`config.mk`:
```
export PLATFORM = asap7
export DESIGN_NAME = uart_tx_arbiter
export DESIGN_NICKNAME = d
export VERILOG_FILES = /design/src/rtl/uart_pkg.sv /design/src/rtl/uart_rr_picker.sv /design/src/rtl/uart_tx_arbiter.sv
export SDC_FILE = /design/constraint.sdc
export NUM_CORES = 1
export LEC_CHECK = 0
export ABC_AREA = 1
export BUFFER_PORTS_ARGS = -buffer_cell BUFx4_ASAP7_75t_R
export CAP_MARGIN = 15
export CORE_MARGIN = 0.75
export CORE_UTILIZATION = 45
export CORNER = BC
export CTS_BUF_LIST = BUFx8_ASAP7_75t_R
export DETAILED_ROUTE_END_ITERATION = 8
export HOLD_SLACK_MARGIN = 8.0
export PLACE_DENSITY_LB_ADDON = 0.3
export SETUP_SLACK_MARGIN = 10.0
export SLEW_MARGIN = 20
export SYNTH_ARGS = -nofsm -noshare
export SYNTH_HDL_FRONTEND = slang
export SYNTH_HIERARCHICAL = 1
export SYNTH_MINIMUM_KEEP_SIZE = 0
export SYNTH_SLANG_ARGS = --single-unit
```
`constraint.sdc`:
```
# times in ps, capacitances in fF
create_clock -name UCLK -period 310 [get_ports UCLK]
set_clock_uncertainty 20 [all_clocks]
set_input_delay 0 -clock UCLK [delete_from_list [all_inputs] [get_ports UCLK]]
set_output_delay 0 -clock UCLK [all_outputs]
set_load 2 [all_outputs]
```
`src/rtl/uart_pkg.sv`:
```
// Shared UART definitions: arbiter FSM encoding, transmitter bit-select
// constants and the default frame payload width.
package uart_pkg;

    localparam int UART_DATA_WIDTH = 8;

    localparam logic [2:0] ST_IDLE      = 3'd0;
    localparam logic [2:0] ST_ISSUE     = 3'd1;
    localparam logic [2:0] ST_WAIT_BUSY = 3'd2;
    localparam logic [2:0] ST_WAIT_DONE = 3'd3;
    localparam logic [2:0] ST_GAP       = 3'd4;

    // Serializer phase select and the line levels it drives
    typedef enum logic [1:0] {
        BIT_START  = 2'd0,
        BIT_DATA   = 2'd1,
        BIT_PARITY = 2'd2,
        BIT_STOP   = 2'd3
    } uart_bitsel_e;

    localparam logic UART_START_LEVEL = 1'b0;
    localparam logic UART_STOP_LEVEL  = 1'b1;

endpackage

```
`src/rtl/uart_rr_picker.sv`:
```
// Combinational round-robin search: first asserted request strictly after
// i_ptr, wrapping modulo NUM_REQ.
module uart_rr_picker #(
    parameter int NUM_REQ = 2,
    parameter int IDX_W   = $clog2(NUM_REQ)
) (
    input  logic [NUM_REQ-1:0] i_req,
    input  logic [IDX_W-1:0]   i_ptr,
    output logic               o_valid,
    output logic [IDX_W-1:0]   o_idx
);

    logic [IDX_W-1:0] w_cand [NUM_REQ];

    always_comb begin
        for (int k = 0; k < NUM_REQ; k++) begin
            w_cand[k] = IDX_W'((int'(i_ptr) + k + 1) % NUM_REQ);
        end
    end

    // Scan from the farthest candidate down so the nearest one wins
    always_comb begin
        o_valid = 1'b0;
        o_idx   = '0;
        for (int k = NUM_REQ - 1; k >= 0; k--) begin
            if (i_req[w_cand[k]]) begin
                o_valid = 1'b1;
                o_idx   = w_cand[k];
            end
        end
    end

endmodule

```
`src/rtl/uart_tx_arbiter.sv`:
```
// Round-robin arbiter sharing one UART transmitter between NUM_REQ byte
// sources; issues a start pulse, tracks busy, enforces an idle gap.
module uart_tx_arbiter
    import uart_pkg::*;
#(
    parameter int NUM_REQ      = 2,
    parameter int DATA_WIDTH   = UART_DATA_WIDTH,
    parameter int GAP_CYCLES   = 0,
    parameter int BUSY_TIMEOUT = 4,
    parameter int IDX_W        = $clog2(NUM_REQ)
) (
    input  logic                          UCLK,
    input  logic                          reset,
    input  logic                          tx_enable,
    input  logic [NUM_REQ-1:0]            req_valid,
    input  logic [NUM_REQ*DATA_WIDTH-1:0] req_data,
    output logic [NUM_REQ-1:0]            req_ready,
    input  logic                          tx_busy,
    output logic                          tx_data_valid,
    output logic [DATA_WIDTH-1:0]         tx_data,
    output logic [IDX_W-1:0]              grant_id,
    output logic                          frame_done,
    output logic                          timeout_err,
    output logic [15:0]                   frame_count
);

    localparam int               TMR_W    = $clog2(BUSY_TIMEOUT);
    localparam logic [TMR_W-1:0] TMR_LAST = TMR_W'(BUSY_TIMEOUT - 1);
    localparam logic [7:0]       GAP_LAST = 8'(GAP_CYCLES);

    logic [2:0]            r_state;
    logic [IDX_W-1:0]      r_ptr;
    logic [DATA_WIDTH-1:0] r_tx_data;
    logic [IDX_W-1:0]      r_grant_id;
    logic                  r_frame_done;
    logic [15:0]           r_frame_count;
    logic [TMR_W-1:0]      r_timer;
    logic [7:0]            r_gap_cnt;

    logic                  w_pick_valid;
    logic [IDX_W-1:0]      w_pick_idx;
    logic                  w_grant;
    logic                  w_busy_fall;
    logic                  w_timeout;
    logic [2:0]            w_next_state;
    logic [NUM_REQ-1:0]    w_req_ready;

    uart_rr_picker #(
        .NUM_REQ (NUM_REQ),
        .IDX_W   (IDX_W)
    ) u_picker (
        .i_req   (req_valid),
        .i_ptr   (r_ptr),
        .o_valid (w_pick_valid),
        .o_idx   (w_pick_idx)
    );

    // The frame_done cycle itself is never grantable, so the next accept
    // lands GAP_CYCLES+1 cycles after the pulse.
    assign w_grant     = ~reset & (r_state == ST_IDLE) & ~r_frame_done &
                         tx_enable & ~tx_busy & w_pick_valid;
    assign w_busy_fall = (r_state == ST_WAIT_DONE) & ~tx_busy;
    assign w_timeout   = (r_state == ST_WAIT_BUSY) & ~tx_busy & (r_timer == TMR_LAST);

    always_comb begin
        w_req_ready = '0;
        if (w_grant) begin
            w_req_ready[w_pick_idx] = 1'b1;
        end
    end

    always_comb begin
        w_next_state = ST_IDLE;
        case (r_state)
            ST_IDLE:      w_next_state = w_grant ? ST_ISSUE : ST_IDLE;
            ST_ISSUE:     w_next_state = ST_WAIT_BUSY;
            ST_WAIT_BUSY: begin
                if (tx_busy) begin
                    w_next_state = ST_WAIT_DONE;
                end else if (r_timer == TMR_LAST) begin
                    w_next_state = ST_IDLE;
                end else begin
                    w_next_state = ST_WAIT_BUSY;
                end
            end
            ST_WAIT_DONE: begin
                if (!tx_busy) begin
                    w_next_state = (GAP_CYCLES > 0) ? ST_GAP : ST_IDLE;
                end else begin
                    w_next_state = ST_WAIT_DONE;
                end
            end
            ST_GAP:       w_next_state = (r_gap_cnt == GAP_LAST) ? ST_IDLE : ST_GAP;
            default:      w_next_state = ST_IDLE;
        endcase
    end

    always_ff @(posedge UCLK or posedge reset) begin
        if (reset) begin
            r_state       <= ST_IDLE;
            r_ptr         <= IDX_W'(NUM_REQ - 1);
            r_tx_data     <= '0;
            r_grant_id    <= '0;
            r_frame_done  <= 1'b0;
            r_frame_count <= '0;
            r_timer       <= '0;
            r_gap_cnt     <= '0;
        end else begin
            r_state      <= w_next_state;
            r_frame_done <= w_busy_fall;
            if (w_grant) begin
                r_tx_data  <= req_data[int'(w_pick_idx)*DATA_WIDTH +: DATA_WIDTH];
                r_grant_id <= w_pick_idx;
                r_ptr      <= w_pick_idx;
            end
            if (w_busy_fall) begin
                r_frame_count <= r_frame_count + 16'd1;
            end
            if (r_state == ST_ISSUE) begin
                r_timer <= '0;
            end else if ((r_state == ST_WAIT_BUSY) && !tx_busy && !w_timeout) begin
                r_timer <= r_timer + 1'b1;
            end
            if (r_state == ST_WAIT_DONE) begin
                r_gap_cnt <= '0;
            end else if (r_state == ST_GAP) begin
                r_gap_cnt <= r_gap_cnt + 8'd1;
            end
        end
    end

    assign req_ready     = w_req_ready;
    assign tx_data_valid = (r_state == ST_ISSUE);
    assign tx_data       = r_tx_data;
    assign grant_id      = r_grant_id;
    assign frame_done    = r_frame_done;
    assign timeout_err   = w_timeout;
    assign frame_count   = r_frame_count;

endmodule

```
==> results of run 1 <==
==> final timing paths <==
| path | startpoint | to | depth (start not counted) |
|---|---|---|---|
| setup / recovery | r_state[0] | req_ready[1] | 6 |
| hold / removal | req_data[14] | tx_data[6] | 7 |
| setup reg to reg | r_state[0] | grant_id | 6 |
| hold reg to reg | tx_data[5] | tx_data[5] | 1 |
| max in group asynchronous | reset | r_ptr | 6 |
| min in group asynchronous | reset | frame_count[12] | 6 |
==> per-layer routing <==
metal | up-vias | track usage | part of all wire
M1 | 997 | - | -
M2 | 1300 | 0.162 | 0.37
M3 | 114 | 0.153 | 0.51
M4 | 40 | 0.0217 | 0.078
M5 | 0 | 0.0254 | 0.039
M6 | 0 | 0 | 0
M7 | - | 0 | 0
==> sequential cells by signal, indices dropped and copies added (netlist names) <==
signal	count
frame_count	16
frame_done	1
grant_id	1
r_gap_cnt	8
r_ptr	1
r_state	3
r_timer	2
tx_data	8
==> power by group through the flow <==
stage                     logic (uW)  registers, uW  clock network [uW]
after floorplan                  225            286                   0
after global placement           317            295                   0
after detailed placement         318            295                   0
after CTS                        337            292                 157
after global routing             352            296                 164
final                            334            291                 156
==> tightest hold or removal path, cell delays in order <==
cell	delay, ps
BUFx4_ASAP7_75t_R	15
AND2x2_ASAP7_75t_R	13
AO21x1_ASAP7_75t_R	12
BUFx2_ASAP7_75t_R	13
NAND2x1_ASAP7_75t_R	7
BUFx2_ASAP7_75t_R	13
OAI21x1_ASAP7_75t_R	5
==> kinds of logic after synthesis <==
group	Yosys count	share of synthesized area
simple gates	100	0.285
compound gates	40	0.129
xor+xnor	12	0.0569
flops	40	0.438
other cells	1	0.00126
buf+inv	60	0.0893
==> what timing repair did <==
item                                   in CTS  in global routing
setup buffers                               0                  0
resized for setup                           0                  0
endpoints found under the hold margin      60                  0
hold buffers                               44                  0
==> layout by cell type, fill, tap and decap left out, types with 4 or more instances in the layout <==
cell type / synthesis / final
BUFx4_ASAP7_75t_R: 0 / 51
INVx1_ASAP7_75t_R: 48 / 48
BUFx2_ASAP7_75t_R: 3 / 44
DFFASRHQNx1_ASAP7_75t_R: 40 / 40
TIEHIx1_ASAP7_75t_R: 1 / 40
NAND2x1_ASAP7_75t_R: 28 / 28
NOR2x1_ASAP7_75t_R: 25 / 25
AND2x2_ASAP7_75t_R: 16 / 16
OAI21x1_ASAP7_75t_R: 15 / 15
AO21x1_ASAP7_75t_R: 12 / 12
AND3x1_ASAP7_75t_R: 11 / 11
XOR2x2_ASAP7_75t_R: 9 / 9
BUFx8_ASAP7_75t_R: 0 / 5
INVx2_ASAP7_75t_R: 4 / 4
NAND3x1_ASAP7_75t_R: 4 / 4
==> metrics by stage <==
stage               cell area, um^2  utilization  setup WS [ps]  cells
floorplan                      36.3            -           87.1    292
global placement               42.8        0.567            106    401
detailed placement             42.8        0.567            104    401
CTS                            47.2        0.624           69.7    453
global route                   47.2        0.624           60.2    453
finish                         47.2        0.624           70.2    453
==> cell type report <==
class	count	area share
Clock buffer	5	0.0185
Clock inverter	3	0.00556
Inverter	53	0.0516
Multi-Input combinational cell	152	0.346
Sequential cell	40	0.321
Tap cell	64	0.0396
Tie cell	40	0.0371
Timing Repair Buffer	96	0.180
==> impl_metrics.env, run 1 <==
export IMPL_status="finished, final reports clean"
export IMPL_number_of_synthesized_register_bits=40
export IMPL_core_area_um2=75.6
export IMPL_track_usage=0.0744
export IMPL_synth_top_flop_cell="DFFASRHQNx1_ASAP7_75t_R"
export IMPL_slowest_delay_ps=56
export IMPL_yosys_area_top_type_share=0.438
export IMPL_drive_gt1_frac=0.375
export IMPL_report_final_hold_viol_count=0
export IMPL_gr_total_overflow=0
export IMPL_async_set_reset_flop_share_out_of_synthesis=1.00
export IMPL_netlist_cell_type_count=32
export IMPL_m3_length_um=299
export IMPL_cts_tree="built"
export IMPL_worstSkewPairLatency_ps=37
export IMPL_regArea_um2=15.2
export IMPL_critPathTopFamily="simple AND/OR/NAND/NOR gates"
export IMPL_fin_setup_tns_ps=0
export IMPL_post_synth_top_count_cell="INVx1_ASAP7_75t_R"
export IMPL_detail_route_wirelength_m2_um=221
export IMPL_final_hold_worst_slack_ps=8.62
export IMPL_vdd_ir_drop_worst_mv=4.19
export IMPL_cpMaxStageDelayCell="DFFASRHQNx1_ASAP7_75t_R"
export IMPL_netlist_area_um2=34.6
export IMPL_power_leakage_uw=0.0257
export IMPL_synth_area_leaders="DFFASRHQNx1_ASAP7_75t_R 44%, NAND2x1_ASAP7_75t_R 7.1%, NOR2x1_ASAP7_75t_R 6.3%"
export IMPL_dr_first_iter_drc_count=46
export IMPL_port_buffers=51
export IMPL_routabilityCongestion=0.533
export IMPL_share_of_total_power_in_combinational_logic=0.428
export IMPL_route_detailed_vias_per_inst=5.41
export IMPL_sw_frac=0.376
export IMPL_cts_sinks=40
export IMPL_wl_per_cell_um=1.30
export IMPL_cp_data_required_time_ps=290
export IMPL_synth_top_cell_by_area="DFFASRHQNx1_ASAP7_75t_R"
export IMPL_synth_warning_count=33
export IMPL_clkPwrFrac=0.199
export IMPL_floorplan_die_height_um=10.3
export IMPL_clockBufferDepth=2
export IMPL_drc=0
export IMPL_drt_pass1_iterations=4
export IMPL_multi_input_gate_area_um2=16.3
export IMPL_num_fill_cells=392
export IMPL_reg2reg_setup_slack_ps=92
export IMPL_share_seq_of_total_power=0.373
export IMPL_timing_critical_path_mode_cell="AND2x2_ASAP7_75t_R"
export IMPL_synth_cells=253
export IMPL_period_minus_slack_ps=240
export IMPL_routed_wirelength_um=591
export IMPL_worst_path_cell_chain="AND2x2 -> AND3x1 -> AND2x2 -> NAND2x2 -> INVx2 -> BUFx4"
export IMPL_final_setup_viol_count=0
export IMPL_dr_wl_m4_um=46
export IMPL_total_power_uw=781
export IMPL_cts_max_level=2
export IMPL_number_of_global_route_vias_before_repair=2518
export IMPL_synth_top_cells_by_count="48 x INVx1_ASAP7_75t_R, 40 x DFFASRHQNx1_ASAP7_75t_R, 28 x NAND2x1_ASAP7_75t_R, 25 x NOR2x1_ASAP7_75t_R, 16 x AND2x2_ASAP7_75t_R"
export IMPL_max_cap_viol_count=0
export IMPL_cell_internal_pwr_uw=487
export IMPL_die_area_um2=105
export IMPL_path_max_fanout=20
export IMPL_grt_setup_unrepaired="false"
export IMPL_clkTransAtPathRegs_ps=14
export IMPL_worstSetupEndpointType="output port"
export IMPL_clockRootBuffer="BUFx8_ASAP7_75t_R"
export IMPL_drv_slew=0
export IMPL_max_clock_freq_mhz=4170
export IMPL_switching_power_summed_over_all_nets_uw=294
export IMPL_cp_num_buf_inv=2
export IMPL_remaining_number_of_nets_flagged_by_the_antenna_check_after_routing=0
export IMPL_floorplan_die_width_um=10.3
export IMPL_power_density_nw_per_um2=16600
export IMPL_timing_worst_slew_pin_value_ps=90.2
export IMPL_hpwl_um=442
export IMPL_nNetsFinal=410
export IMPL_layout_area_overhead_vs_synth_pct=36.3
export IMPL_syn_mean_instance_area_um2=0.137
export IMPL_timing_max_slew_rel_slack=0.718
export IMPL_floorplan_initialDensity=0.458
export IMPL_grt_start_max_net_pins=41
export IMPL_final_min_period_over_clock_period=0.773
export IMPL_wire_length_of_the_first_global_routing_pass_mm=1.06
export IMPL_cts_made_buffers=5
export IMPL_io_pins=52
export IMPL_antenna_cells_inserted=0
export IMPL_yosysSeqAreaShare=0.438
export IMPL_route_vias_total=2451
export IMPL_row_count=32
export IMPL_worst_hold_path_type="in2reg"
export IMPL_cp_data_arrival_time_ps=220
export IMPL_timing_setup_critical_path_class="reg2out"
export IMPL_worst_setup_path_start_kind="register"
No activity file was read; power rests on OpenSTA's default activity.
==> run 2, diff against run 1 <==
Settings changed: ABC_AREA 1 to 0.
Clock period 310 ps to 230 ps, I/O delays scaled along.
==> run 2 against run 1 <==
Net effect:
- sequential power grew 32%
- clock power up 37%
- synthesized cell count is 15% lower
- worst hold slack got worse by 2.7 ps
- via count grew 0.86%
- die area decreased by 9.1%
- total power is 49% higher
- final cell count is 7.5% lower
- flip-flop and latch count unchanged
- critical path type unchanged
- largest cell class is now sequential cells
- largest power group unchanged
==> impl_metrics.env, run 2 <==
export IMPL_port_buffers=51
export IMPL_route_vias_total=2472
export IMPL_synth_top_flop_cell="DFFASRHQNx1_ASAP7_75t_R"
export IMPL_final_setup_viol_count=0
export IMPL_synth_top_cells_by_count="40 x DFFASRHQNx1_ASAP7_75t_R, 40 x INVx1_ASAP7_75t_R, 19 x AO21x1_ASAP7_75t_R, 14 x XNOR2x2_ASAP7_75t_R, 12 x OA21x2_ASAP7_75t_R"
export IMPL_synth_warning_count=33
export IMPL_mostFrequentLayoutCells="51 x BUFx4_ASAP7_75t_R, 43 x BUFx2_ASAP7_75t_R, 40 x DFFASRHQNx1_ASAP7_75t_R, 40 x TIEHIx1_ASAP7_75t_R, 39 x INVx1_ASAP7_75t_R"
export IMPL_yosys_area_top_type_share=0.490
export IMPL_route_detailed_vias_per_inst=5.90
export IMPL_max_cap_viol_count=0
export IMPL_sw_frac=0.325
export IMPL_gr_total_overflow=0
export IMPL_drt_pass1_iterations=3
export IMPL_largest_reg_flops=16
export IMPL_report_final_hold_viol_count=0
export IMPL_timing_setup_critical_path_class="reg2out"
export IMPL_floorplan_initialDensity=0.463
export IMPL_wl_per_cell_um=1.47
export IMPL_grt_start_max_net_pins=41
export IMPL_die_area_um2=95.9
export IMPL_netlist_area_um2=31.0
export IMPL_hpwl_um=417
export IMPL_layout_area_overhead_vs_synth_pct=43.4
export IMPL_worst_setup_path_start_kind="register"
export IMPL_status="finished, final reports clean"
export IMPL_cp_data_required_time_ps=210
export IMPL_global_route_peak_usage_layer="M2"
export IMPL_worstSkewPairLatency_ps=37
export IMPL_number_of_synthesized_register_bits=40
export IMPL_routabilityCongestion=0.538
export IMPL_wire_length_of_the_first_global_routing_pass_mm=1.04
export IMPL_share_seq_of_total_power=0.330
export IMPL_fin_setup_tns_ps=0
export IMPL_worstSetupEndpointType="output port"
export IMPL_share_of_total_power_in_combinational_logic=0.487
export IMPL_num_fill_cells=327
export IMPL_power_density_nw_per_um2=26200
export IMPL_floorplan_die_height_um=9.79
export IMPL_syn_mean_instance_area_um2=0.143
export IMPL_clkTransAtPathRegs_ps=13
export IMPL_number_of_global_route_vias_before_repair=2365
export IMPL_routed_wirelength_um=617
export IMPL_dr_first_iter_drc_count=54
export IMPL_clockRootBuffer="BUFx8_ASAP7_75t_R"
export IMPL_cell_internal_pwr_uw=785
export IMPL_hold_path_depth=5
export IMPL_drive_gt1_frac=0.454
export IMPL_io_pins=52
export IMPL_antenna_cells_inserted=0
export IMPL_timing_worst_slew_pin_value_ps=93.7
export IMPL_power_leakage_uw=0.0229
export IMPL_floorplan_die_width_um=9.79
export IMPL_use_m2=0.179
export IMPL_max_clock_freq_mhz=4720
export IMPL_synth_top_cell_by_area="DFFASRHQNx1_ASAP7_75t_R"
export IMPL_nNetsFinal=380
export IMPL_yosysSeqAreaShare=0.490
export IMPL_m3_usage=0.163
export IMPL_period_minus_slack_ps=212
export IMPL_track_usage=0.0817
export IMPL_grt_setup_unrepaired="false"
export IMPL_async_set_reset_flop_share_out_of_synthesis=1.00
export IMPL_drv_slew=0
export IMPL_cts_made_buffers=5
export IMPL_cp_data_arrival_time_ps=192
export IMPL_layout_commonest_cell="BUFx4_ASAP7_75t_R"
export IMPL_worst_hold_path_type="in2reg"
export IMPL_row_count=30
export IMPL_grt_m4_usage=0.0277
export IMPL_switching_power_summed_over_all_nets_uw=379
export IMPL_remaining_number_of_nets_flagged_by_the_antenna_check_after_routing=0
export IMPL_cts_tree="built"
export IMPL_core_area_um2=66.9
export IMPL_final_min_period_over_clock_period=0.922
export IMPL_total_power_uw=1160
export IMPL_synth_area_leaders="DFFASRHQNx1_ASAP7_75t_R 49%, XNOR2x2_ASAP7_75t_R 7.3%, INVx1_ASAP7_75t_R 5.7%"
export IMPL_synth_cells=216
export IMPL_vdd_ir_drop_worst_mv=6.18
export IMPL_cts_sinks=40
export IMPL_rr_worst_depth=4
export IMPL_clkPwrFrac=0.183
export IMPL_clockBufferDepth=2
export IMPL_timing_max_slew_rel_slack=0.707
export IMPL_path_max_fanout=13
export IMPL_netlist_cell_type_count=30
export IMPL_cts_max_level=2
export IMPL_drc=0
==> run 2: changes by cell type after synthesis, moves of 5 or more <==
cell,change
AO21x1_ASAP7_75t_R,+7
OR3x1_ASAP7_75t_R,+10
AND3x1_ASAP7_75t_R,-5
NAND2x1_ASAP7_75t_R,-23
XNOR2x2_ASAP7_75t_R,+14
NOR2x1_ASAP7_75t_R,-17
AND2x2_ASAP7_75t_R,-5
OR4x1_ASAP7_75t_R,+7
INVx1_ASAP7_75t_R,-8
OAI21x1_ASAP7_75t_R,-12
BUFx2_ASAP7_75t_R,+5
OA21x2_ASAP7_75t_R,+9
XOR2x2_ASAP7_75t_R,-9
==> run 2: layer usage <==
layer,wire [um],share of wire,vias to the layer above
M1,-,-,956
M2,216,0.35,1313
M3,310,0.50,166
M4,64,0.10,37
M5,26,0.042,0
M6,0,0,0
M7,0,0,-
==> run 2: power groups by stage <==
| stage | Sequential [uW] | Clock [uW] | Combinational, uW |
|---|---|---|---|
| after floorplan | 397 | 0 | 319 |
| after global placement | 388 | 0 | 501 |
| after detailed placement | 389 | 0 | 504 |
| after global routing | 389 | 222 | 592 |
| final | 384 | 213 | 567 |
| after CTS | 384 | 215 | 560 |
==> run 2: worst paths after layout <==
| path | to | slack (ps) | from |
|---|---|---|---|
| min | grant_id | 6 | req_valid[0] |
| max in group asynchronous | r_ptr | 134 | reset |
| max | req_ready[0] | 18 | r_state[2] |
| min in group asynchronous | frame_count[9] | 12 | reset |
| min reg2reg | grant_id | 20 | grant_id |
| max reg2reg | r_gap_cnt[7] | 19 | r_gap_cnt[2] |
==> run 2: logic make-up after synthesis <==
| group | count (synthesis) | share of synthesized area |
|---|---|---|
| compound gates | 47 | 0.157 |
| xor+xnor | 15 | 0.0782 |
| buf+inv | 50 | 0.0820 |
| flops | 40 | 0.490 |
| other cells | 1 | 0.00141 |
| simple gates | 63 | 0.192 |
==> run 2: critical path: stages, from the launching register on <==
cell and delay, ps:
DFFASRHQNx1_ASAP7_75t_R 43, BUFx3_ASAP7_75t_R 21, AND3x2_ASAP7_75t_R 36, AND3x1_ASAP7_75t_R 32
BUFx4_ASAP7_75t_R 24
==> run 2: through the flow <==
| step | hold WS, ps | utilization | std cells | cell area (um^2) | worst slack [ps] |
|---|---|---|---|---|---|
| 2_1_floorplan | -6.36 | - | 255 | 32.7 | 19.7 |
| 3_3_place_gp | 2.04 | 0.594 | 367 | 39.8 | 23.4 |
| 3_5_place_dp | 2.13 | 0.594 | 367 | 39.8 | 20.9 |
| 4_1_cts | 10.6 | 0.662 | 418 | 44.3 | 14.0 |
| 5_1_grt | 8.89 | 0.663 | 419 | 44.4 | 12.5 |
| 6_report | 5.96 | 0.663 | 419 | 44.4 | 17.9 |
==> run 2: layout make-up <==
type,instances,area (um^2),area share
Timing Repair Buffer,105,9.30,0.210
Inverter,41,1.84,0.0414
Sequential cell,40,15.2,0.342
Clock inverter,2,0.131,0.00296
Tap cell,60,1.75,0.0394
Clock buffer,6,1.05,0.0237
Multi-Input combinational cell,125,13.4,0.302
Tie cell,40,1.75,0.0394
==> run 2: repair_timing <==
item	4_1_cts	5_1_grt
setup buffers	0	1
setup endpoints to repair	1	1
hold buffers	43	0
gates resized for setup	3	0
endpoints found under the hold margin	66	0
==> run 3, diff against run 2 <==
Settings changed: PLACE_DENSITY_LB_ADDON 0.3 to 0.05.
==> run 3 against run 2 <==
Net effect:
- flip-flop and latch count unchanged
- total power shrank 2.0%
- global-route usage down 0.13 points
- die area did not move
- clock power fell by 8%
- combinational power shrank 0.9%
- critical path depth stayed put
- sequential share of layout area about the same
- worst setup slack gained 4.3 ps
- count of clock-buffer cells in the layout shrank 1
- first-iteration DRC count unchanged
- maximum frequency is 2.1% higher
==> impl_metrics.env, run 3 (synthesis results as in run 2) <==
export IMPL_worstSkewPairLatency_ps=37
export IMPL_final_hold_worst_slack_ps=5.87
export IMPL_status="finished, final reports clean"
export IMPL_cts_tree="built"
export IMPL_layout_area_overhead_vs_synth_pct=43.6
export IMPL_cp_startpoint="r_state[1]"
export IMPL_drive_gt1_frac=0.454
export IMPL_cts_max_level=2
export IMPL_power_density_nw_per_um2=25700
export IMPL_remaining_number_of_nets_flagged_by_the_antenna_check_after_routing=0
export IMPL_cell_internal_pwr_uw=769
export IMPL_number_of_global_route_vias_before_repair=2313
export IMPL_route_vias_total=2450
export IMPL_cts_made_buffers=5
export IMPL_clkPwrFrac=0.171
export IMPL_num_fill_cells=382
export IMPL_drt_pass1_iterations=2
export IMPL_dr_first_iter_drc_count=54
export IMPL_route_detailed_vias_per_inst=5.82
export IMPL_finalNonFillerCells=421
export IMPL_max_cap_viol_count=0
export IMPL_share_of_total_power_in_combinational_logic=0.493
export IMPL_worst_hold_launch="req_valid[1]"
export IMPL_power_leakage_uw=0.0230
export IMPL_fin_setup_tns_ps=0
export IMPL_worst_setup_path_start_kind="register"
export IMPL_max_clock_freq_mhz=4810
export IMPL_track_usage=0.0804
export IMPL_routabilityCongestion=0.533
export IMPL_port_buffers=51
export IMPL_final_setup_viol_count=0
export IMPL_antenna_cells_inserted=0
export IMPL_mostFrequentLayoutCells="51 x BUFx4_ASAP7_75t_R, 41 x BUFx2_ASAP7_75t_R, 40 x DFFASRHQNx1_ASAP7_75t_R, 40 x TIEHIx1_ASAP7_75t_R, 39 x INVx1_ASAP7_75t_R"
export IMPL_cts_sinks=40
export IMPL_grt_setup_unrepaired="false"
export IMPL_wire_length_of_the_first_global_routing_pass_mm=1.02
export IMPL_total_power_uw=1140
export IMPL_io_pins=52
export IMPL_worstSetupEndpointType="output port"
export IMPL_clockBufferDepth=2
export IMPL_floorplan_initialDensity=0.463
export IMPL_floorplan_die_height_um=9.79
export IMPL_cp_data_arrival_time_ps=188
export IMPL_floorplan_die_width_um=9.79
export IMPL_numPlacedInstances=370
export IMPL_clockRootBuffer="BUFx8_ASAP7_75t_R"
export IMPL_dp_slack_ps=24.3
export IMPL_rr_startpoint="r_gap_cnt[3]"
export IMPL_clkTransAtPathRegs_ps=13
export IMPL_share_seq_of_total_power=0.337
export IMPL_nNetsFinal=382
export IMPL_timing_worst_slew_pin_value_ps=92.7
export IMPL_switching_power_summed_over_all_nets_uw=372
export IMPL_drv_slew=0
export IMPL_grt_start_max_net_pins=41
export IMPL_period_minus_slack_ps=208
export IMPL_routed_wirelength_um=598
export IMPL_finalWorstSetupSlack_ps=22.2
export IMPL_cp_data_required_time_ps=210
export IMPL_row_count=30
export IMPL_layout_commonest_cell="BUFx4_ASAP7_75t_R"
export IMPL_drc=0
export IMPL_final_min_period_over_clock_period=0.903
export IMPL_hpwl_um=426
export IMPL_timing_setup_critical_path_class="reg2out"
export IMPL_vdd_ir_drop_worst_mv=7.32
export IMPL_die_area_um2=95.9
export IMPL_largest_reg_flops=16
export IMPL_path_max_fanout=10
export IMPL_core_area_um2=66.9
export IMPL_gr_total_overflow=0
export IMPL_sw_frac=0.326
export IMPL_worst_hold_path_type="in2reg"
export IMPL_timing_max_slew_rel_slack=0.710
export IMPL_wl_per_cell_um=1.42
export IMPL_report_final_hold_viol_count=0
run 3: cell types whose count changed in the layout (fill, tap and decap cells not counted):
| cell | delta |
|---|---|
| AND3x2_ASAP7_75t_R | -1 |
| INVx3_ASAP7_75t_R | +1 |
| BUFx2_ASAP7_75t_R | -2 |
| BUFx8_ASAP7_75t_R | -1 |
| AND3x1_ASAP7_75t_R | +1 |
| BUFx3_ASAP7_75t_R | +4 |
| INVx4_ASAP7_75t_R | -1 |
| INVx2_ASAP7_75t_R | +1 |
run 3: per-stage QoR:
step                cell area [um^2]  utilization
floorplan                       32.7            -
global placement                40.0        0.598
detailed placement              40.0        0.598
CTS                             44.2        0.660
global route                    44.4        0.664
finish                          44.4        0.664
run 3: power by group through the flow:
stage                     Clock [uW]  Combinational [uW]  Sequential [uW]
after floorplan                    0                 319              397
after global placement             0                 506              388
after detailed placement           0                 506              389
after CTS                        199                 561              384
after global routing             204                 587              389
final                            195                 562              384
run 3: area by class of cell:
type | count | area [um^2] | area share
Sequential cell | 40 | 15.2 | 0.341
Inverter | 41 | 1.84 | 0.0413
Multi-Input combinational cell | 125 | 13.4 | 0.301
Clock buffer | 5 | 0.875 | 0.0197
Timing Repair Buffer | 107 | 9.51 | 0.214
Tap cell | 60 | 1.75 | 0.0394
Clock inverter | 3 | 0.175 | 0.00394
Tie cell | 40 | 1.75 | 0.0394
run 3: timing repair:
item,CTS,global route
setup endpoints to repair,1,1
hold endpoints to repair,67,2
resized for setup,2,0
hold buffers,40,1
setup buffers,0,2
cloned,0,0
run 3: per-layer routing:
metal  vias to the layer above  global-route usage  routed length [um]  share of wire
M6                           0                   0                   0              0
M2                        1325               0.179                 222           0.37
M3                         133               0.161                 297           0.50
M4                          32              0.0252                  57          0.095
M7                           -                   0                   0              0
M5                           0              0.0285                  21          0.035
M1                         960                   -                   -              -
run 3: path summary, 6_finish.rpt:
check                          endpoint  cells after the start  slack [ps]
max in group asynchronous         r_ptr                      6         132
hold / removal                 grant_id                      6           6
min in group asynchronous      grant_id                      6          14
setup / recovery           req_ready[0]                      4          22
setup reg to reg           r_gap_cnt[7]                      4          23
hold reg to reg                   r_ptr                      1          20
run 3: worst max-delay path, cell delays in order (launching register included):
cell and delay [ps]:
DFFASRHQNx1_ASAP7_75t_R 43, BUFx3_ASAP7_75t_R 23, AND5x2_ASAP7_75t_R 32, AND3x1_ASAP7_75t_R 28
BUFx4_ASAP7_75t_R 23
